Note: the PDK is modified. The flow below ran on ASAP7 with modified .lib files, in which the cells' delays, pin capacitances and power were randomly rescaled. The results are therefore not those of the original ASAP7. The other PDK files (.lef, .gds, wire RC) are unchanged.

==> src/rtl/count_monitor_pkg.sv <==
// Shared types and step classification for the count bus monitor.
package count_monitor_pkg;

   typedef enum logic [1:0] {
      UNLOCKED = 2'd0,
      UP       = 2'd1,
      DOWN     = 2'd2
   } state_e;

   typedef enum logic [1:0] {
      STEP_NONE = 2'd0,
      STEP_UP   = 2'd1,
      STEP_DN   = 2'd2,
      STEP_ERR  = 2'd3
   } step_e;

   // delta is (new - ref), only the low `bits` bits are meaningful
   function automatic step_e classify_step(input logic [31:0] delta,
                                           input int bits);
      logic [31:0] mask;
      logic [31:0] d;
      mask = (32'd1 << bits) - 32'd1;
      d    = delta & mask;
      if (d == 32'd0)
         return STEP_NONE;
      else if (d == 32'd1)
         return STEP_UP;
      else if (d == mask)
         return STEP_DN;
      else
         return STEP_ERR;
   endfunction

endpackage

==> src/rtl/count_monitor_filter.sv <==
// Synchronizer, stability filter and accept strobe for the count bus.
// Gray-to-binary conversion is enabled by COUNT_MONITOR_GRAY_EN.
import count_monitor_pkg::*;

module count_monitor_filter #(
   parameter int BITS       = 4,
   parameter int STABLE_CYC = 2
) (
   input  logic            i_clk,
   input  logic            i_rst,
   input  logic            i_clr,
   input  logic [BITS-1:0] i_count,
   output logic            o_acc,
   output logic [BITS-1:0] o_val
);

   localparam logic [3:0] SC = 4'(STABLE_CYC);

   logic [BITS-1:0] r_s1;
   logic [BITS-1:0] r_s2;
   logic            r_s1_vld;
   logic            r_s2_vld;
   logic [BITS-1:0] r_cand;
   logic            r_cand_vld;
   logic [3:0]      r_stab;
   logic [BITS-1:0] r_last;
   logic            r_last_vld;
   logic [BITS-1:0] w_bin;
   logic [3:0]      w_stab_nxt;

`ifdef COUNT_MONITOR_GRAY_EN
   always_comb begin
      w_bin = '0;
      for (int i = 0; i < BITS; i++)
         w_bin[i] = ^(r_s2 >> i);
   end
`else
   assign w_bin = r_s2;
`endif

   // Valid bits keep reset-cleared flops from being accepted as a value
   always_comb begin
      w_stab_nxt = 4'd0;
      if (r_s2_vld) begin
         if (!r_cand_vld || w_bin != r_cand)
            w_stab_nxt = 4'd1;
         else if (r_stab != SC)
            w_stab_nxt = r_stab + 4'd1;
         else
            w_stab_nxt = r_stab;
      end
   end

   assign o_acc = r_s2_vld && (w_stab_nxt == SC) &&
                  (!r_last_vld || w_bin != r_last);
   assign o_val = w_bin;

   always_ff @(posedge i_clk) begin
      if (i_rst) begin
         r_s1       <= '0;
         r_s2       <= '0;
         r_s1_vld   <= 1'b0;
         r_s2_vld   <= 1'b0;
         r_cand     <= '0;
         r_cand_vld <= 1'b0;
         r_stab     <= 4'd0;
         r_last     <= '0;
         r_last_vld <= 1'b0;
      end else begin
         r_s1       <= i_count;
         r_s1_vld   <= 1'b1;
         r_s2       <= r_s1;
         r_s2_vld   <= r_s1_vld;
         r_cand     <= w_bin;
         r_cand_vld <= r_s2_vld;
         r_stab     <= w_stab_nxt;
         if (i_clr) begin
            r_last_vld <= 1'b0;
         end else if (o_acc) begin
            r_last     <= w_bin;
            r_last_vld <= 1'b1;
         end
      end
   end

endmodule

==> src/rtl/count_monitor.sv <==
// Up/down count bus monitor: position, direction and illegal-jump tracking.
// Optional Gray-coded input via COUNT_MONITOR_GRAY_EN (see filter).
import count_monitor_pkg::*;

module count_monitor #(
   parameter int BITS       = 4,
   parameter int STABLE_CYC = 2,
   parameter int POS_W      = 16,
   parameter int ERR_W      = 8
) (
   input  logic             clk,
   input  logic             rst,
   input  logic             clr,
   input  logic [BITS-1:0]  count_in,
   output logic [POS_W-1:0] pos,
   output logic             dir,
   output logic             locked,
   output logic             step_pulse,
   output logic             err_pulse,
   output logic [ERR_W-1:0] err_cnt
);

   localparam logic [POS_W-1:0] POS_MAX = {1'b0, {(POS_W-1){1'b1}}};
   localparam logic [POS_W-1:0] POS_MIN = {1'b1, {(POS_W-1){1'b0}}};
   localparam logic [ERR_W-1:0] ERR_MAX = '1;

   state_e           r_state;
   logic [BITS-1:0]  r_ref;
   logic [POS_W-1:0] r_pos;
   logic             r_dir;
   logic             r_locked;
   logic             r_step;
   logic             r_errp;
   logic [ERR_W-1:0] r_err;
   logic             w_acc;
   logic [BITS-1:0]  w_val;
   logic [BITS-1:0]  w_delta;
   step_e            w_cls;

   count_monitor_filter #(
      .BITS       (BITS),
      .STABLE_CYC (STABLE_CYC)
   ) u_filter (
      .i_clk   (clk),
      .i_rst   (rst),
      .i_clr   (clr),
      .i_count (count_in),
      .o_acc   (w_acc),
      .o_val   (w_val)
   );

   assign w_delta = w_val - r_ref;
   assign w_cls   = classify_step(32'(w_delta), BITS);

   always_ff @(posedge clk) begin
      if (rst) begin
         r_state  <= UNLOCKED;
         r_ref    <= '0;
         r_pos    <= '0;
         r_dir    <= 1'b1;
         r_locked <= 1'b0;
         r_step   <= 1'b0;
         r_errp   <= 1'b0;
         r_err    <= '0;
      end else begin
         r_step <= 1'b0;
         r_errp <= 1'b0;
         if (clr) begin
            r_state  <= UNLOCKED;
            r_locked <= 1'b0;
            r_pos    <= '0;
            r_err    <= '0;
         end else if (w_acc) begin
            r_ref <= w_val;
            if (r_state == UNLOCKED) begin
               r_state  <= UP;
               r_locked <= 1'b1;
            end else begin
               unique case (w_cls)
                  STEP_UP: begin
                     if (r_pos != POS_MAX)
                        r_pos <= r_pos + 1'b1;
                     r_dir   <= 1'b1;
                     r_state <= UP;
                     r_step  <= 1'b1;
                  end
                  STEP_DN: begin
                     if (r_pos != POS_MIN)
                        r_pos <= r_pos - 1'b1;
                     r_dir   <= 1'b0;
                     r_state <= DOWN;
                     r_step  <= 1'b1;
                  end
                  STEP_ERR: begin
                     if (r_err != ERR_MAX)
                        r_err <= r_err + 1'b1;
                     r_errp <= 1'b1;
                  end
                  default: ;
               endcase
            end
         end
      end
   end

   assign pos        = r_pos;
   assign dir        = r_dir;
   assign locked     = r_locked;
   assign step_pulse = r_step;
   assign err_pulse  = r_errp;
   assign err_cnt    = r_err;

endmodule

==> config.mk <==
export PLATFORM = asap7
export DESIGN_NAME = count_monitor
export DESIGN_NICKNAME = d
export VERILOG_FILES = /design/src/rtl/count_monitor_pkg.sv /design/src/rtl/count_monitor_filter.sv /design/src/rtl/count_monitor.sv
export SDC_FILE = /design/constraint.sdc
export NUM_CORES = 1
export LEC_CHECK = 0
export ABC_AREA = 1
export BUFFER_PORTS_ARGS = -buffer_cell BUFx2_ASAP7_75t_R
export CAP_MARGIN = 20
export CORE_MARGIN = 1
export CORE_UTILIZATION = 35
export CORNER = WC
export DETAILED_ROUTE_END_ITERATION = 12
export GPL_ROUTABILITY_DRIVEN = 0
export PLACE_DENSITY = 0.57
export SLEW_MARGIN = 25
export SYNTH_ARGS = -nofsm -noshare
export SYNTH_HDL_FRONTEND = slang
export SYNTH_SLANG_ARGS = --single-unit
export TNS_END_PERCENT = 20
export WC_NLDM_LIB_FILES = /design/modified/asap7sc7p5t_AO_RVT_SS_nldm_211120.lib /design/modified/asap7sc7p5t_INVBUF_RVT_SS_nldm_220122.lib /design/modified/asap7sc7p5t_OA_RVT_SS_nldm_211120.lib /design/modified/asap7sc7p5t_SIMPLE_RVT_SS_nldm_211120.lib /design/modified/asap7sc7p5t_SEQ_RVT_SS_nldm_220123.lib
==> constraint.sdc <==
# times in ps, capacitances in fF
create_clock -name clk -period 960 [get_ports clk]
set_input_delay 48 -clock clk [delete_from_list [all_inputs] [get_ports clk]]
set_output_delay 48 -clock clk [all_outputs]
set_load 5 [all_outputs]
==> asap7_excerpts/config.mk <==
# Some lines of asap7/config.mk
# The design's config.mk overrides what is set with ?=.
export DONT_USE_CELLS          = *x1p*_ASAP7* *xp*_ASAP7*
export DONT_USE_CELLS          += SDF* ICG*
export IO_PLACER_H             ?= M4
export IO_PLACER_V             ?= M5
export PLACE_DENSITY ?= 0.60
export MIN_ROUTING_LAYER       ?= M2
export MIN_CLK_ROUTING_LAYER   ?= M4
export MAX_ROUTING_LAYER       ?= M7
==> asap7_excerpts/tech.lef <==
# Some lines of asap7/lef/asap7_tech_1x_201209.lef
LAYER M1
  TYPE ROUTING ;
  DIRECTION VERTICAL ;
  PITCH 0.036 ;
  WIDTH 0.018 ;
END M1
LAYER M2
  TYPE ROUTING ;
  DIRECTION HORIZONTAL ;
  WIDTH 0.018 ;
  PITCH 0.045 0.036 ;
END M2
LAYER M3
  TYPE ROUTING ;
  DIRECTION VERTICAL ;
  PITCH 0.036 ;
  WIDTH 0.018 ;
END M3
LAYER M4
  TYPE ROUTING ;
  DIRECTION HORIZONTAL ;
  PITCH 0.048 ;
  WIDTH 0.024 ;
END M4
LAYER M5
  TYPE ROUTING ;
  DIRECTION VERTICAL ;
  PITCH 0.048 ;
  WIDTH 0.024 ;
END M5
LAYER M6
  TYPE ROUTING ;
  DIRECTION HORIZONTAL ;
  PITCH 0.064 ;
  WIDTH 0.032 ;
END M6
LAYER M7
  TYPE ROUTING ;
  DIRECTION VERTICAL ;
  PITCH 0.064 ;
  WIDTH 0.032 ;
  TYPE ROUTING ;
  DIRECTION VERTICAL ;
END M7
# Some lines of asap7/lef/asap7sc7p5t_28_R_1x_220121a.lef
SITE asap7sc7p5t
  CLASS CORE ;
  SIZE 0.054 BY 0.270 ;
END asap7sc7p5t
==> asap7_excerpts/setRC.tcl <==
# Some lines of asap7/setRC.tcl
# Resistance in kohm and capacitance in fF, per um of wire. Final timing uses extracted values instead.
set_layer_rc -layer M2 -resistance 4.62311E-02 -capacitance 1.84542E-01
set_layer_rc -layer M3 -resistance 3.63251E-02 -capacitance 1.53955E-01
set_layer_rc -layer M4 -resistance 2.03083E-02 -capacitance 1.89434E-01
set_layer_rc -layer M5 -resistance 1.93005E-02 -capacitance 1.71593E-01
set_layer_rc -layer M6 -resistance 1.18619E-02 -capacitance 1.76146E-01
set_layer_rc -layer M7 -resistance 1.25311E-02 -capacitance 1.47030E-01
set_wire_rc -signal -resistance 3.23151E-02 -capacitance 1.73323E-01
set_wire_rc -clock -resistance 5.13971E-02 -capacitance 1.44549E-01
==> asap7_excerpts/modified/cells.lib <==
/* modified .lib (not the original values) */
/* Excerpt of the modified library that the flow read. Cells: for some kinds of gate, the type with
   the most instances after synthesis of run 1. It also covers part of the worst setup path after
   layout of run 1. Some of that path's arcs have their delay table, with only the index points near
   the path's slews and loads. Of an arc's conditions, only those that set its delay on the path are
   kept. Further tables are examples, with their first few index points only. Units and nominal
   conditions, the same in each file, are given once. Everything else is left out. */
/* /design/modified/asap7sc7p5t_AO_RVT_SS_nldm_211120.lib (modified) */
library (asap7sc7p5t_AO_RVT_SS_nldm_211120) {
  delay_model : table_lookup;
  capacitive_load_unit (1,ff);
  leakage_power_unit : "1pW";
  time_unit : "1ps";
  voltage_unit : "1V";
  input_threshold_pct_fall : 50;
  input_threshold_pct_rise : 50;
  nom_voltage : 0.63;
  output_threshold_pct_fall : 50;
  output_threshold_pct_rise : 50;
  slew_lower_threshold_pct_fall : 10;
  slew_lower_threshold_pct_rise : 10;
  slew_upper_threshold_pct_fall : 90;
  slew_upper_threshold_pct_rise : 90;
  lu_table_template (delay_template_7x7_x1) {
    variable_1 : input_net_transition;
    variable_2 : total_output_net_capacitance;
  }
  power_lut_template (power_template_7x7_x1) {
    variable_1 : input_transition_time;
    variable_2 : total_output_net_capacitance;
  }
  cell (AOI21x1_ASAP7_75t_R) {
    area : 0.11664;
    leakage_power () {
      value : 2242.87;
    }
    pin (Y) {
      direction : output;
      function : "(!A1 * !B) + (!A2 * !B)";
      max_capacitance : 23.04;
      timing () {
        related_pin : "A2";
        timing_sense : negative_unate;
        timing_type : combinational;
        cell_rise (delay_template_7x7_x1) {
          index_1 ("40, 80");
          index_2 ("0.72, 1.44, 2.88");
          values ( \
            "19.6442, 24.2496, 32.438", \
            "24.3229, 30.0647, 39.9427" \
          );
        }
      }
      internal_power () {
        related_pin : "B";
        when : "(!A1 * !A2)";
        rise_power (power_template_7x7_x1) {
          index_1 ("5, 10, 20");
          index_2 ("0.36, 0.72, 1.44");
          values ( \
            "0.13845, 0.140145, 0.141794", \
            "0.136064, 0.136963, 0.139297", \
            "0.13331, 0.134195, 0.135226" \
          );
        }
      }
    }
    pin (A1) {
      direction : input;
      capacitance : 1.08092;
      rise_capacitance : 1.07185;
      fall_capacitance : 1.08092;
    }
    pin (A2) {
      direction : input;
      capacitance : 0.92962;
      rise_capacitance : 0.92962;
      fall_capacitance : 0.927258;
    }
    pin (B) {
      direction : input;
      capacitance : 1.11967;
      rise_capacitance : 1.11967;
      fall_capacitance : 1.11745;
    }
  }
}
/* /design/modified/asap7sc7p5t_INVBUF_RVT_SS_nldm_220122.lib (modified) */
library (asap7sc7p5t_INVBUF_RVT_SS_nldm_211120) {
  lu_table_template (delay_template_7x7_x1) {
    variable_1 : input_net_transition;
    variable_2 : total_output_net_capacitance;
  }
  cell (BUFx2_ASAP7_75t_R) {
    area : 0.0729;
    leakage_power () {
      value : 2017.91;
    }
    pin (Y) {
      direction : output;
      function : "A";
      max_capacitance : 92.16;
      timing () {
        related_pin : "A";
        timing_sense : positive_unate;
        timing_type : combinational;
        cell_rise (delay_template_7x7_x1) {
          index_1 ("80, 160");
          index_2 ("2.88, 5.76, 11.52, 23.04");
          values ( \
            "72.7477, 86.3771, 112.422, 163.698", \
            "92.7225, 106.456, 132.657, 183.922" \
          );
        }
      }
    }
    pin (A) {
      direction : input;
      capacitance : 0.54702;
      rise_capacitance : 0.54702;
      fall_capacitance : 0.546885;
    }
  }
  cell (INVx1_ASAP7_75t_R) {
    area : 0.04374;
    leakage_power () {
      value : 1598.18;
    }
    pin (Y) {
      direction : output;
      function : "!A";
      max_capacitance : 46.08;
      timing () {
        related_pin : "A";
        timing_sense : negative_unate;
        timing_type : combinational;
        cell_rise (delay_template_7x7_x1) {
          index_1 ("20, 40, 80");
          index_2 ("0.72, 1.44, 2.88, 5.76, 11.52");
          values ( \
            "14.6016, 19.2276, 28.143, 45.7953, 81.1063", \
            "19.361, 25.7532, 35.4296, 53.1329, 88.3366", \
            "25.6607, 34.5614, 47.927, 67.717, 103.03" \
          );
        }
      }
    }
    pin (A) {
      direction : input;
      capacitance : 0.555615;
      rise_capacitance : 0.555615;
      fall_capacitance : 0.554988;
    }
  }
}
/* /design/modified/asap7sc7p5t_OA_RVT_SS_nldm_211120.lib (modified) */
library (asap7sc7p5t_OA_RVT_SS_nldm_211120) {
  lu_table_template (delay_template_7x7_x1) {
    variable_1 : input_net_transition;
    variable_2 : total_output_net_capacitance;
  }
  cell (OA21x2_ASAP7_75t_R) {
    area : 0.10206;
    leakage_power () {
      value : 3743.52;
    }
    pin (Y) {
      direction : output;
      function : "(A1 * B) + (A2 * B)";
      max_capacitance : 92.16;
      timing () {
        related_pin : "A1";
        timing_sense : positive_unate;
        timing_type : combinational;
        cell_rise (delay_template_7x7_x1) {
          index_1 ("5, 10");
          index_2 ("1.44, 2.88, 5.76");
          values ( \
            "42.8802, 51.1193, 65.4998", \
            "45.0543, 53.3048, 67.69" \
          );
        }
      }
    }
    pin (A1) {
      direction : input;
      capacitance : 0.497615;
      rise_capacitance : 0.493081;
      fall_capacitance : 0.497615;
    }
    pin (A2) {
      direction : input;
      capacitance : 0.526636;
      rise_capacitance : 0.526636;
      fall_capacitance : 0.525881;
    }
    pin (B) {
      direction : input;
      capacitance : 0.51566;
      rise_capacitance : 0.51566;
      fall_capacitance : 0.509781;
    }
  }
}
/* /design/modified/asap7sc7p5t_SIMPLE_RVT_SS_nldm_211120.lib (modified) */
library (asap7sc7p5t_SIMPLE_RVT_SS_nldm_211120) {
  lu_table_template (delay_template_7x7_x1) {
    variable_1 : input_net_transition;
    variable_2 : total_output_net_capacitance;
  }
  power_lut_template (power_template_7x7_x1) {
    variable_1 : input_transition_time;
    variable_2 : total_output_net_capacitance;
  }
  cell (AND2x2_ASAP7_75t_R) {
    area : 0.08748;
    leakage_power () {
      value : 5058.95;
    }
    pin (Y) {
      direction : output;
      function : "(A * B)";
      max_capacitance : 92.16;
      timing () {
        related_pin : "A";
        timing_sense : positive_unate;
        timing_type : combinational;
        cell_rise (delay_template_7x7_x1) {
          index_1 ("5, 10");
          index_2 ("1.44, 2.88, 5.76");
          values ( \
            "34.2812, 41.155, 53.2618", \
            "36.0088, 42.8791, 54.9944" \
          );
        }
      }
    }
    pin (A) {
      direction : input;
      capacitance : 0.54147;
      rise_capacitance : 0.54147;
      fall_capacitance : 0.528956;
    }
    pin (B) {
      direction : input;
      capacitance : 0.593369;
      rise_capacitance : 0.592764;
      fall_capacitance : 0.593369;
    }
  }
  cell (FAx1_ASAP7_75t_R) {
    area : 0.20412;
    leakage_power () {
      value : 3621.33;
    }
    pin (CON) {
      direction : output;
      function : "(!A * !B) + (!A * !CI) + (!B * !CI)";
      max_capacitance : 46.08;
    }
    pin (SN) {
      direction : output;
      function : "(A * B * !CI) + (A * !B * CI) + (!A * B * CI) + (!A * !B * !CI)";
      max_capacitance : 46.08;
      timing () {
        related_pin : "CI";
        timing_sense : positive_unate;
        timing_type : combinational;
        when : "(A * !B)";
        cell_rise (delay_template_7x7_x1) {
          index_1 ("20, 40");
          index_2 ("0.72, 1.44, 2.88");
          values ( \
            "60.8762, 83.1538, 127.309", \
            "67.9582, 90.4325, 135.1" \
          );
        }
      }
    }
    pin (A) {
      direction : input;
      capacitance : 1.58053;
      rise_capacitance : 1.58053;
      fall_capacitance : 1.57743;
    }
    pin (B) {
      direction : input;
      capacitance : 1.72938;
      rise_capacitance : 1.72843;
      fall_capacitance : 1.72938;
    }
    pin (CI) {
      direction : input;
      capacitance : 1.31233;
      rise_capacitance : 1.30801;
      fall_capacitance : 1.31233;
    }
  }
  cell (NAND2x1_ASAP7_75t_R) {
    area : 0.08748;
    leakage_power () {
      value : 1162.69;
    }
    pin (Y) {
      direction : output;
      function : "(!A) + (!B)";
      max_capacitance : 46.08;
    }
    pin (A) {
      direction : input;
      capacitance : 1.03589;
      rise_capacitance : 1.03589;
      fall_capacitance : 0.99951;
    }
    pin (B) {
      direction : input;
      capacitance : 1.03538;
      rise_capacitance : 1.03527;
      fall_capacitance : 1.03538;
    }
  }
  cell (NAND2x2_ASAP7_75t_R) {
    area : 0.1458;
    pin (Y) {
      direction : output;
      function : "(!A) + (!B)";
      max_capacitance : 92.16;
      timing () {
        related_pin : "B";
        timing_sense : negative_unate;
        timing_type : combinational;
        cell_fall (delay_template_7x7_x1) {
          index_1 ("40, 80");
          index_2 ("1.44, 2.88");
          values ( \
            "16.546, 21.2613", \
            "21.1925, 27.712" \
          );
        }
      }
    }
    pin (A) {
      direction : input;
      capacitance : 2.00617;
      rise_capacitance : 2.00617;
      fall_capacitance : 1.93797;
    }
    pin (B) {
      direction : input;
      capacitance : 2.14026;
      rise_capacitance : 2.14026;
      fall_capacitance : 2.13768;
    }
  }
  cell (NOR2x1_ASAP7_75t_R) {
    area : 0.08748;
    leakage_power () {
      value : 2461.6;
    }
    pin (Y) {
      direction : output;
      function : "(!A * !B)";
      max_capacitance : 46.08;
      timing () {
        related_pin : "A";
        timing_sense : negative_unate;
        timing_type : combinational;
        cell_rise (delay_template_7x7_x1) {
          index_1 ("5, 10, 20");
          index_2 ("0.72, 1.44");
          values ( \
            "17.9887, 23.9873", \
            "20.0941, 26.1372", \
            "23.7388, 29.8271" \
          );
        }
      }
    }
    pin (A) {
      direction : input;
      capacitance : 0.817978;
      rise_capacitance : 0.79439;
      fall_capacitance : 0.817978;
    }
    pin (B) {
      direction : input;
      capacitance : 0.831419;
      rise_capacitance : 0.831419;
      fall_capacitance : 0.82992;
    }
  }
  cell (OR2x2_ASAP7_75t_R) {
    area : 0.08748;
    pin (Y) {
      direction : output;
      function : "(A) + (B)";
      max_capacitance : 92.16;
      timing () {
        related_pin : "A";
        timing_sense : positive_unate;
        timing_type : combinational;
        cell_fall (delay_template_7x7_x1) {
          index_1 ("10, 20, 40");
          index_2 ("2.88, 5.76");
          values ( \
            "37.4699, 45.1426", \
            "39.7378, 47.4029", \
            "44.0439, 51.7524" \
          );
        }
      }
    }
    pin (A) {
      direction : input;
      capacitance : 0.596023;
      rise_capacitance : 0.58545;
      fall_capacitance : 0.596023;
    }
    pin (B) {
      direction : input;
      capacitance : 0.613394;
      rise_capacitance : 0.613394;
      fall_capacitance : 0.612127;
    }
  }
  cell (OR3x1_ASAP7_75t_R) {
    area : 0.08748;
    leakage_power () {
      value : 1718.49;
    }
    pin (Y) {
      direction : output;
      function : "(A) + (B) + (C)";
      max_capacitance : 46.08;
    }
    pin (A) {
      direction : input;
      capacitance : 0.691966;
      rise_capacitance : 0.691966;
      fall_capacitance : 0.691033;
    }
    pin (B) {
      direction : input;
      capacitance : 0.643738;
      rise_capacitance : 0.635429;
      fall_capacitance : 0.643738;
    }
    pin (C) {
      direction : input;
      capacitance : 0.644394;
      rise_capacitance : 0.633137;
      fall_capacitance : 0.644394;
    }
  }
  cell (XOR2x2_ASAP7_75t_R) {
    area : 0.16038;
    leakage_power () {
      value : 6517.23;
    }
    pin (Y) {
      direction : output;
      function : "(A * !B) + (!A * B)";
      max_capacitance : 92.16;
      timing () {
        related_pin : "A";
        timing_sense : positive_unate;
        timing_type : combinational;
        when : "!B";
        cell_fall (delay_template_7x7_x1) {
          index_1 ("10, 20");
          index_2 ("1.44, 2.88");
          values ( \
            "37.0067, 42.0208", \
            "39.56, 44.573" \
          );
        }
      }
      internal_power () {
        related_pin : "B";
        when : "!A";
        rise_power (power_template_7x7_x1) {
          index_1 ("5, 10, 20");
          index_2 ("1.44, 2.88");
          values ( \
            "0.12523, 0.12906", \
            "0.124461, 0.128137", \
            "0.123422, 0.126951" \
          );
        }
      }
    }
    pin (A) {
      direction : input;
      capacitance : 0.754057;
      rise_capacitance : 0.697321;
      fall_capacitance : 0.754057;
    }
    pin (B) {
      direction : input;
      capacitance : 0.802029;
      rise_capacitance : 0.802029;
      fall_capacitance : 0.794905;
    }
  }
}
/* /design/modified/asap7sc7p5t_SEQ_RVT_SS_nldm_220123.lib (modified) */
library (asap7sc7p5t_SEQ_RVT_SS_nldm_220123) {
  lu_table_template (delay_template_7x7) {
    variable_1 : input_net_transition;
    variable_2 : total_output_net_capacitance;
  }
  power_lut_template (passive_power_template_7x1) {
    variable_1 : input_transition_time;
  }
  cell (DFFHQNx1_ASAP7_75t_R) {
    area : 0.2916;
    leakage_power () {
      value : 4092.71;
    }
    pin (QN) {
      direction : output;
      function : "IQN";
      max_capacitance : 46.08;
      timing () {
        related_pin : "CLK";
        timing_sense : non_unate;
        timing_type : rising_edge;
        cell_fall (delay_template_7x7) {
          index_1 ("40, 80");
          index_2 ("1.44, 2.88");
          values ( \
            "129.784, 148.757", \
            "145.199, 164.163" \
          );
        }
      }
    }
    pin (CLK) {
      direction : input;
      capacitance : 0.495768;
      rise_capacitance : 0.495689;
      fall_capacitance : 0.495768;
      internal_power () {
        when : "(!D * !QN)";
        fall_power (passive_power_template_7x1) {
          index_1 ("5, 10");
          values ( \
            "0.28432, 0.282995" \
          );
        }
      }
    }
    pin (D) {
      direction : input;
      capacitance : 0.582446;
      rise_capacitance : 0.582446;
      fall_capacitance : 0.575709;
    }
    ff (IQN,IQNN) {
      clocked_on : "CLK";
      next_state : "!D";
    }
  }
}
The following results are with the modified .lib, not the original.
=== Use of the excerpt's cells after synthesis of run 1 ===
{| class="wikitable"
|+ Cells by type
! cell !! count !! total area (µm²)
|-
| INVx1 || 73 || 3.193
|-
| AOI21x1 || 59 || 6.882
|-
| DFFHQNx1 || 54 || 15.746
|-
| NAND2x1 || 39 || 3.412
|-
| XOR2x2 || 34 || 5.453
|-
| NOR2x1 || 32 || 2.799
|-
| AND2x2 || 15 || 1.312
|-
| OR3x1 || 13 || 1.137
|-
| NAND2x2 || 9 || 1.312
|-
| BUFx2 || 8 || 0.583
|-
| OA21x2 || 7 || 0.714
|-
| OR2x2 || 3 || 0.262
|-
| FAx1 || 2 || 0.408
|-
| other types (24) || 101 || 12.466
|-
| all cells || 449 || 55.681
|}

=== Cell delays on the worst setup path of the routed design of run 1 ===
With extracted wires. A load is pins plus wire; the timer also models wire resistance, so a delay can differ from the table's value at that load.

* Path type: register to register
* Clock arrival at the launching flip-flop: 132.2 ps

{| class="wikitable"
|+ Arc by arc
! cell !! timing arc !! transitions !! input wire delay (ps) !! input transition (ps) !! load capacitance (fF) !! arc delay (ps) !! output arrival (ps)
|-
| DFFHQNx1 || CLK to QN || rise to fall || 0.0 || 74.4 || 1.98 || 150.1 || 282.4
|-
| INVx1 || A to Y || fall to rise || 0.1 || 67.6 || 3.76 || 49.8 || 332.3
|-
| NAND2x2 || B to Y || rise to fall || 0.3 || 66.3 || 2.78 || 25.0 || 357.6
|-
| INVx1 || A to Y || fall to rise || 0.3 || 28.3 || 1.34 || 21.2 || 379.0
|-
| FAx1 || CI to SN || rise to rise || 0.1 || 25.9 || 1.72 || 93.7 || 472.7
|-
| NAND2x1 || A to Y || rise to fall || 0.1 || 112.8 || 0.65 || 23.3 || 496.1
|-
| OR2x2 || A to Y || fall to fall || 0.0 || 22.1 || 2.99 || 40.4 || 536.5
|-
| AOI21x1 || B to Y || fall to rise || 0.2 || 22.7 || 10.13 || 68.6 || 605.4
|-
| BUFx2 || A to Y || rise to rise || 1.0 || 135.7 || 10.97 || 123.5 || 730.0
|-
| INVx3 || A to Y || rise to fall || 0.9 || 122.9 || 7.12 || 44.9 || 775.7
|-
| AOI21x1 || A2 to Y || fall to rise || 0.5 || 51.8 || 2.11 || 29.9 || 806.2
|-
| AOI21x1 || A1 to Y || rise to fall || 0.2 || 39.7 || 3.12 || 28.8 || 835.2
|-
| INVx1 || A to Y || fall to rise || 0.3 || 35.4 || 1.07 || 21.2 || 856.6
|-
| AOI21x1 || A2 to Y || rise to fall || 0.1 || 24.6 || 2.05 || 18.7 || 875.5
|-
| INVx2 || A to Y || fall to rise || 0.1 || 28.5 || 3.28 || 22.5 || 898.1
|-
| AOI21x1 || A2 to Y || rise to fall || 0.2 || 28.9 || 0.84 || 14.6 || 912.9
|-
| XOR2x2 || A to Y || fall to fall || 0.1 || 18.2 || 1.15 || 38.1 || 951.1
|-
| AOI21x1 || A1 to Y || fall to rise || 0.1 || 15.4 || 0.62 || 14.0 || 965.2
|}

* Arrival time: 965.2 ps
* Data required time: 1065.6 ps
* Slack: 100.4 ps

The following results are with the modified .lib, not the original.
==> impl_metrics.py, run 1 <==
metrics = {
    "floorplan": {
        "core-area_um2": 156,
        "die_area_um2": 214,
        "ios": 35,
        "core.rowCount": 46,
        "fp.dieH_um": 14.6,
        "die_w_um": 14.6,
        "start_util": 0.356,
    },
    "routing": {
        "drc": 0,
        "drt-pass1-iter-count": 4,
        "drt_iter0_drc": 62,
        "vias": 3606,
        "wl_per_cell_um": 1.68,
        "vias_per_cell": 6.15,
        "drt-total-wl_um": 982,
        "antenna_left": 0,
    },
    "clock_network": {
        "cts_resized": 0,
        "clk_path_buf_depth": 2,
        "cts.clk_slew.worst_paths_ps": 74,
        "cts_tree": "built",
        "cts_sinks": 54,
        "clock_latency_ps": 133,
        "cts-buffers-inserted": 5,
        "cts-htree-levels": 2,
        "cts_setup_buffers": 0,
        "root_buffer": "BUFx4",
    },
    "finish": {
        "final_cell_mix": "73 x INVx1, 59 x AOI21x1, 54 x DFFHQNx1",
        "final_layout_size_suffix_gt1_frac": 0.324,
        "fin_nets": 502,
        "mostFrequentLayoutCell": "INVx1",
        "postLayoutCoreUtil": 0.397,
        "num_antenna_cells": 0,
        "fill_cells": 791,
        "layout-area-overhead-vs-synth_pct": 11.5,
    },
    "critical_path": {
        "critPathBufInv": 6,
        "criticalPathCategory": "reg -> reg",
        "cp_max_fo": 12,
        "crit_slowest_cell": "DFFHQNx1",
        "timing.critical_path.slowest_cell_delay_ps": 150,
        "cp.required_ps": 1066,
        "arrival_ps": 965,
        "start_kind": "register",
        "endpoint_kind": "register",
        "path_delay_family": "buffers and inverters",
        "path_cells": "INVx1 -> NAND2x2 -> INVx1 -> FAx1 -> NAND2x1 -> OR2x2 -> AOI21x1 -> BUFx2 -> INVx3 -> AOI21x1 -> AOI21x1 -> INVx1 -> AOI21x1 -> INVx2 -> AOI21x1 -> XOR2x2 -> AOI21x1",
        "cpMostUsedCell": "AOI21x1",
    },
    "timing": {
        "setup_viol": 0,
        "holdWs_ps": 10.9,
        "rsz0062_at_grt": "false",
        "relSlewSlack": 0.311,
        "finalHoldViolCount": 0,
        "finalWorstSetupSlack_ps": 100,
        "finalClockSkew_ps": 10.7,
        "tightest_slew_ps": 220,
        "fin_setup_tns_ps": 0,
        "fin_crit_ps": 860,
        "report.final.slew_viol_count": 0,
        "fmax_mhz": 1160,
        "period_share": 0.895,
    },
    "yosys": {
        "synth_nets": 458,
        "syn-instance-count": 449,
        "synth_cell_type_count": 37,
        "avgSynthCellArea_um2": 0.124,
        "synth-seq-cells": 54,
        "ys_seq_area_frac": 0.283,
        "ys_warn_count": 1,
        "syn-cell-area_um2": 55.7,
    },
    "power": {
        "seqPwrFrac": 0.495,
        "switching_power_uw": 25.4,
        "switching_share": 0.372,
        "leakage_uw": 1.23,
        "power_uw": 68.4,
        "peakVddDrop_mv": 0.477,
        "clkPwrFrac": 0.409,
        "combPwrFrac": 0.096,
        "power.internal_uw": 41.7,
        "power_density_nw_per_um2": 1100,
    },
    "global_route": {
        "grt_max_degree": 20,
        "grt_pass1_vias": 3490,
        "grt_pass1_wl_mm": 1.64,
        "overflow": 0,
        "grt_usage": 0.0594,
    },
    "status": {
        "status": "completed",
    },
    "placement": {
        "place_ws_ps": 115,
        "dp_hpwl_um": 796,
        "portBuffers": 34,
    },
    "min_path": {
        "holdCritPathClass": "in -> reg",
    },
    "run": {
        "maxCapViolations": 0,
    },
}
[power by group through the flow]
stage          clock, uW  combinational, uW  sequential (uW)
6_report            28.0               6.55             33.8
3_5_place_dp           0               6.14             35.2
3_3_place_gp           0               5.96             35.2
4_1_cts             28.9               6.58             33.9
2_1_floorplan          0               5.44             35.1
5_1_grt             30.3               6.90             33.9
[worst paths after layout]
check	to	cells after the start	start	slack (ps)
worst max-delay path	pos[11]	17	u_filter.r_last[0]	100
worst min-delay path	u_filter.r_s1[1]	4	count_in[1]	11
worst max register to register	pos[11]	17	u_filter.r_last[0]	100
worst min register to register	u_filter.r_last_vld	1	u_filter.r_last_vld	104
[worst min-delay path, stage by stage]
cell and delay (ps):
BUFx2 32, BUFx2 38, BUFx2 38, AND2x2 36
[cell families (layout without fill, tap and decap cells)]
| kind of cell | after synthesis | in the layout | share of synthesized area |
|---|---|---|---|
| simple gates | 146 | 146 | 0.264 |
| compound gates | 106 | 106 | 0.224 |
| buf+inv | 98 | 143 | 0.0961 |
| flops | 54 | 54 | 0.283 |
| xor+xnor | 43 | 43 | 0.125 |
| fa+ha+maj | 2 | 2 | 0.00733 |
[flip-flops by register name, indices dropped and copies added (netlist names), 2 cells and up]
register	flops
r_state	2
u_filter.r_stab	4
u_filter.r_last	4
pos	16
u_filter.o_val	4
u_filter.r_cand	4
err_cnt	8
u_filter.r_s1	4
[area by class of cell]
cell class	instances	area [um2]	area share
Clock buffer	5	0.510	0.00822
Tap cell	92	2.68	0.0432
Sequential cell	54	15.7	0.254
Timing Repair Buffer	53	3.98	0.0641
Multi-Input combinational cell	297	34.6	0.557
Inverter	82	3.75	0.0604
Clock inverter	3	0.816	0.0132
[cell usage after synthesis, drive strengths merged]
cell type	number	area [um2]
AOI22	5	0.729
AND3	8	0.816
XNOR2	5	0.802
FA	2	0.408
OAI21	5	0.583
OR5	5	0.583
OA21	7	0.714
AND2	16	1.46
AOI211	2	0.350
BUF	16	1.60
XOR2	38	6.15
NAND2	48	4.72
NAND3	5	0.933
AND5	1	0.117
AO21	22	1.92
OR3	13	1.14
OR2	3	0.262
AND4	2	0.219
DFFHQN	54	15.7
AO31	5	1.17
AOI21	59	6.88
NOR2	40	3.97
OAI22	1	0.146
OR4	5	0.510
INV	82	3.75
[per-stage QoR]
stage	std cells	cell area (um2)
after CTS	585	62.0
after detailed placement	566	59.9
after global routing	586	62.1
after global placement	564	59.6
after floorplan	449	55.7
final	586	62.1
[repair_timing]
action	4_1_cts	5_1_grt
hold buffers	11	1
endpoints found under the hold margin	18	1
setup endpoints to repair	0	0
[per-layer routing]
| metal | track usage | vias up | routed length [um] |
|---|---|---|---|
| M5 | 0.0146 | 0 | 26 |
| M3 | 0.122 | 127 | 483 |
| M7 | 0 | - | 0 |
| M2 | 0.133 | 1940 | 416 |
| M6 | 0 | 0 | 0 |
| M4 | 0.0176 | 36 | 56 |
| M1 | - | 1503 | - |
Power figures use the tool's default switching activity.
==> inputs of run 2 (changes only) <==
--- a/config.mk
+++ b/config.mk
@@ -13,6 +13,7 @@
 export CORNER = WC
 export DETAILED_ROUTE_END_ITERATION = 12
 export GPL_ROUTABILITY_DRIVEN = 0
+export GPL_TIMING_DRIVEN = 0
 export PLACE_DENSITY = 0.57
 export SLEW_MARGIN = 25
 export SYNTH_ARGS = -nofsm -noshare
The following results are with the modified .lib, not the original.
==> run 2 against run 1 <==
Net effect:
- sequential share of layout area fell by 0.24 points
- cell area rose by 0.96%
- utilization rose by 0.38 points
- global-route usage rose by 0.060 points
- setup slack got worse by 33 ps
- largest power group unchanged
- clock power rose by 1%
- final cell count rose by 1.2%
- combinational power rose by 2%
- sequential power barely moved
==> impl_metrics.py, run 2 (synthesis gave the netlist of run 1 again) <==
metrics = {
    "placement": {
        "place_ws_ps": 81.4,
        "dp_hpwl_um": 801,
        "portBuffers": 33,
        "place_area_um2": 60.8,
        "placedCellCount": 574,
    },
    "timing": {
        "finalWorstSetupSlack_ps": 67.9,
        "relSlewSlack": 0.535,
        "holdWs_ps": 5.26,
        "fmax_mhz": 1120,
        "fin_setup_tns_ps": 0,
        "report.final.slew_viol_count": 0,
        "period_share": 0.929,
        "setup_viol": 0,
        "fin_crit_ps": 892,
        "finalClockSkew_ps": 10.7,
        "tightest_slew_ps": 149,
        "rsz0062_at_grt": "false",
        "finalHoldViolCount": 0,
    },
    "critical_path": {
        "path_cells": "BUFx6f -> NAND2x2 -> INVx1 -> FAx1 -> NAND2x1 -> OR2x2 -> AOI21x1 -> BUFx6f -> BUFx3 -> FAx1 -> INVx1 -> NAND3x1 -> INVx1 -> AO31x2 -> AOI21x1 -> XOR2x2 -> AOI21x1",
        "critPathBufInv": 6,
        "cp.required_ps": 1068,
        "cp_max_fo": 10,
        "path_delay_family": "buffers and inverters",
        "start_kind": "register",
        "endpoint_kind": "register",
        "arrival_ps": 1000,
        "criticalPathCategory": "reg -> reg",
        "timing.critical_path.slowest_cell_delay_ps": 140,
        "rrSetupSlack_ps": 68,
        "crit_slowest_cell": "DFFHQNx1",
    },
    "floorplan": {
        "ios": 35,
        "die_w_um": 14.6,
        "core.rowCount": 46,
        "die_area_um2": 214,
        "fp.dieH_um": 14.6,
        "start_util": 0.356,
        "core-area_um2": 156,
    },
    "finish": {
        "fin_nets": 509,
        "stdcell_area_um2": 62.7,
        "largest_reg_flops": 16,
        "layout.cells.non_filler": 593,
        "layout-area-overhead-vs-synth_pct": 12.5,
        "mostFrequentLayoutCell": "INVx1",
        "final_layout_size_suffix_gt1_frac": 0.333,
        "num_antenna_cells": 0,
        "seq_area_um2": 15.7,
        "fill_cells": 786,
        "final_cell_mix": "73 x INVx1, 59 x AOI21x1, 54 x DFFHQNx1",
        "multiInputGateArea_um2": 34.6,
    },
    "clock_network": {
        "cts_sinks": 54,
        "cts-buffers-inserted": 5,
        "root_buffer": "BUFx4",
        "cts_tree": "built",
        "clock_latency_ps": 134,
        "clk_path_buf_depth": 2,
        "cts.clk_slew.worst_paths_ps": 76,
        "cts-htree-levels": 2,
    },
    "power": {
        "switching_share": 0.375,
        "power.internal_uw": 41.8,
        "seqPwrFrac": 0.491,
        "power_density_nw_per_um2": 1100,
        "clkPwrFrac": 0.413,
        "switching_power_uw": 25.8,
        "leakage_uw": 1.26,
        "combPwrFrac": 0.097,
        "peakVddDrop_mv": 0.631,
    },
    "global_route": {
        "overflow": 0,
        "grt_pass1_vias": 3616,
        "grt_usage": 0.0600,
        "grt_max_degree": 20,
        "grt_pass1_wl_mm": 1.65,
    },
    "routing": {
        "top_layer": "M5",
        "drc": 0,
        "vias": 3633,
        "m2_length_um": 432,
        "m4_length_um": 57,
        "drt-total-wl_mm": 1.00,
        "drt_iter0_drc": 37,
        "vias_per_cell": 6.13,
        "wl_m3_um": 490,
        "drt-pass1-iter-count": 3,
        "wl_per_cell_um": 1.69,
        "antenna_left": 0,
    },
    "run": {
        "maxCapViolations": 0,
    },
    "status": {
        "status": "completed",
    },
    "min_path": {
        "holdCritPathClass": "in -> reg",
    },
}
run 2: changes by cell type in the layout (fill, tap and decap cells not counted), sizes merged:
cell     change
BUF          +7
CKINVDC      -1
INV          +1
run 2: per-stage QoR:
step	power [uW]	util
2_1_floorplan	40.5	-
3_3_place_gp	41.4	0.389
3_5_place_dp	41.4	0.389
4_1_cts	69.7	0.401
5_1_grt	71.7	0.401
6_report	68.9	0.401
run 2: layer usage:
metal	up-vias	track usage
M3	105	0.124
M1	1516	-
M4	26	0.0181
M5	0	0.0131
M6	0	0
M7	-	0
M2	1986	0.134
run 2: worst paths after layout:
kind	startpoint	end	cells past startpoint
max	u_filter.o_val[0]	pos[10]	17
min reg2reg	u_filter.r_last_vld	u_filter.r_last_vld	1
min	clr	dir	5
max reg2reg	u_filter.o_val[0]	pos[10]	17
run 2: final cells by class:
class                      count  share of cell area
tap                           92              0.0428
sequential                    54               0.251
clock buffer                   5             0.00814
timing repair buffer          44              0.0512
buffer                        16              0.0256
multi-input combinational    297               0.552
inverter                      82              0.0598
clock inverter                 3             0.00931
run 2: tightest hold or removal path: cells and delay by family:
family | cells | cell delay, ps
buf+inv | 3 | 105
simple gates | 2 | 36
run 2: power groups by stage:
stage | Sequential (uW) | Combinational [uW] | Clock (uW)
after floorplan | 35.1 | 5.44 | 0
after global placement | 35.1 | 6.26 | 0
after detailed placement | 35.1 | 6.30 | 0
after CTS | 33.8 | 6.72 | 29.2
after global routing | 33.9 | 7.01 | 30.8
final | 33.8 | 6.68 | 28.4
run 2: what timing repair did:
action                     4_1_cts  5_1_grt
setup endpoints to repair        0        0
hold endpoints to repair        14        0
gates resized for setup          0        0
hold buffers                    11        0
setup buffers                    0        0
==> inputs of run 3 (changes only) <==
--- a/config.mk
+++ b/config.mk
@@ -9,12 +9,13 @@
 export BUFFER_PORTS_ARGS = -buffer_cell BUFx2_ASAP7_75t_R
 export CAP_MARGIN = 20
 export CORE_MARGIN = 1
-export CORE_UTILIZATION = 35
+export CORE_UTILIZATION = 61
 export CORNER = WC
 export DETAILED_ROUTE_END_ITERATION = 12
 export GPL_ROUTABILITY_DRIVEN = 0
 export GPL_TIMING_DRIVEN = 0
-export PLACE_DENSITY = 0.57
+export PLACE_DENSITY = 0.87
+export SETUP_SLACK_MARGIN = 2.0
 export SLEW_MARGIN = 25
 export SYNTH_ARGS = -nofsm -noshare
 export SYNTH_HDL_FRONTEND = slang
The following results are with the modified .lib, not the original.
==> run 3 against run 2 <==
Net effect:
- sequential power rose by 1%
- sequential share of layout area is essentially flat
- highest routed layer unchanged
- via count rose by 3.6%
- worst hold slack improved by 13 ps
- register-to-register slack got worse by 13 ps
- critical path type unchanged
- global-route usage increased by 3.1 points
- cell area barely moved
==> impl_metrics.py, run 3 (synthesis gave the netlist of run 1 again) <==
metrics = {
    "status": {
        "status": "completed",
    },
    "finish": {
        "fin_nets": 517,
        "largest_reg_flops": 16,
        "stdcell_area_um2": 62.6,
        "final_layout_size_suffix_gt1_frac": 0.344,
        "final_cell_mix": "73 x INVx1, 65 x BUFx2, 59 x AOI21x1",
        "postLayoutCoreUtil": 0.697,
        "mostFrequentLayoutCell": "INVx1",
        "num_antenna_cells": 0,
        "layout-area-overhead-vs-synth_pct": 12.5,
    },
    "floorplan": {
        "start_util": 0.620,
        "ios": 35,
        "die_area_um2": 133,
        "core.rowCount": 35,
        "core-area_um2": 89.8,
        "die_w_um": 11.6,
        "fp.dieH_um": 11.6,
    },
    "critical_path": {
        "crit_slowest_cell": "DFFHQNx1",
        "ff2ff_path_depth": 17,
        "timing.critical_path.slowest_cell_delay_ps": 155,
        "start_kind": "register",
        "endpoint_kind": "register",
        "worstReg2RegEnd": "pos[8]",
        "path_cells": "BUFx6f -> NAND2x2 -> INVx1 -> FAx1 -> NAND2x1 -> OR2x2 -> AOI21x1 -> BUFx6f -> BUFx3 -> FAx1 -> INVx1 -> NAND3x1 -> INVx1 -> AO21x1 -> AOI22x1 -> XOR2x1 -> AOI21x1",
        "startpoint": "u_filter.o_val[0]",
        "r2r_start": "u_filter.o_val[0]",
        "arrival_ps": 1019,
        "cp.required_ps": 1074,
        "criticalPathCategory": "reg -> reg",
        "cpMostUsedCell": "INVx1",
        "cp_max_fo": 10,
        "crit_end": "pos[8]",
        "rrSetupSlack_ps": 55,
    },
    "routing": {
        "drt-pass1-iter-count": 3,
        "drt_iter0_drc": 51,
        "drt-total-wl_um": 950,
        "vias_per_cell": 6.50,
        "wl_per_cell_um": 1.64,
        "vias": 3763,
        "antenna_left": 0,
        "drc": 0,
    },
    "run": {
        "maxCapViolations": 0,
    },
    "global_route": {
        "grt_usage": 0.0913,
        "grt_max_degree": 20,
        "grt_pass1_wl_mm": 1.63,
        "grt_pass1_vias": 3659,
        "overflow": 0,
    },
    "power": {
        "peakVddDrop_mv": 0.741,
        "power_density_nw_per_um2": 1080,
        "leakage_uw": 1.27,
    },
    "clock_network": {
        "ctsHoldBuffers": 19,
        "clock_latency_ps": 142,
        "clk_path_buf_depth": 2,
        "root_buffer": "BUFx2",
        "cts_tree": "built",
        "cts-buffers-inserted": 5,
        "cts_setup_buffers": 0,
        "cts_sinks": 54,
        "cts.clk_slew.worst_paths_ps": 130,
        "cts_resized": 0,
        "cts-htree-levels": 2,
    },
    "timing": {
        "period_share": 0.942,
        "relSlewSlack": 0.561,
        "fmax_mhz": 1110,
        "finalClockSkew_ps": 19.0,
        "tightest_slew_ps": 140,
        "rsz0062_at_grt": "false",
        "report.final.slew_viol_count": 0,
        "setup_viol": 0,
        "fin_crit_ps": 905,
        "fin_setup_tns_ps": 0,
        "finalHoldViolCount": 0,
    },
    "min_path": {
        "holdCritPathClass": "in -> reg",
    },
    "placement": {
        "place_area_um2": 60.1,
        "dp_hpwl_um": 741,
        "portBuffers": 33,
    },
}
==> run 3: cell types whose count changed in the layout (fill, tap and decap cells not counted), sizes merged <==
cell and change:
BUF +8, CKINVDC +1, INV -1
==> run 3: where the power goes <==
group / internal (uW) / switching, uW / leakage [uW] / total, uW
clock: 5.04 / 21.0 / 0.0205 / 26.1
combinational: 2.17 / 3.71 / 1.06 / 6.95
sequential: 33.6 / 0.464 / 0.182 / 34.3
total: 40.9 / 25.2 / 1.27 / 67.3
==> run 3: how the worst min path moves through the flow <==
stage	startpoint	to	slack [ps]	depth (start not counted)
2_1_floorplan	clr	dir	55	2
3_3_place_gp	count_in[0]	u_filter.r_s1[0]	96	2
3_5_place_dp	count_in[2]	u_filter.r_s1[2]	97	2
4_1_cts	clr	err_pulse	18	6
5_1_grt	count_in[3]	u_filter.r_s1[3]	15	5
6_report	rst	err_pulse	18	6
==> run 3: cell type report <==
cell class              count  area (um2)
fillers                   450        27.2
clock buffers               5       0.365
clock inverters             3       0.758
well taps                  70        2.04
inverters                  82        3.75
plain buffers              16        1.60
repair buffers             52        3.79
flip-flops and latches     54        15.7
multi-input cells         297        34.6
==> run 3: stage by stage <==
stage / hold slack (ps) / setup WS [ps] / total power [uW] / std cells
global route: 14.8 / 19.3 / 69.5 / 579
finish: 18.2 / 55.3 / 67.3 / 579
CTS: 17.6 / 55.6 / 67.4 / 579
detailed placement: 96.6 / 92.4 / 41.4 / 552
global placement: 96.1 / 94.6 / 41.3 / 552
floorplan: 54.9 / 151 / 40.5 / 449
==> run 3: critical path, delay by kind of cell (launching register included) <==
kind	cells	cell delay (ps)
buffers and inverters	6	299
adders and majority gates	2	140
AOI/OAI and AO/OA	4	132
xor gates and xnor gates	1	39
and+or+nand+nor	4	109
DFF	1	155
==> run 3: metal layers <==
| metal | vias to the layer above | routed length [um] | GRT usage |
|---|---|---|---|
| M7 | - | 0 | 0 |
| M6 | 0 | 0 | 0 |
| M5 | 0 | 19 | 0.0172 |
| M4 | 24 | 79 | 0.0229 |
| M3 | 166 | 493 | 0.199 |
| M2 | 2038 | 357 | 0.201 |
| M1 | 1535 | - | - |
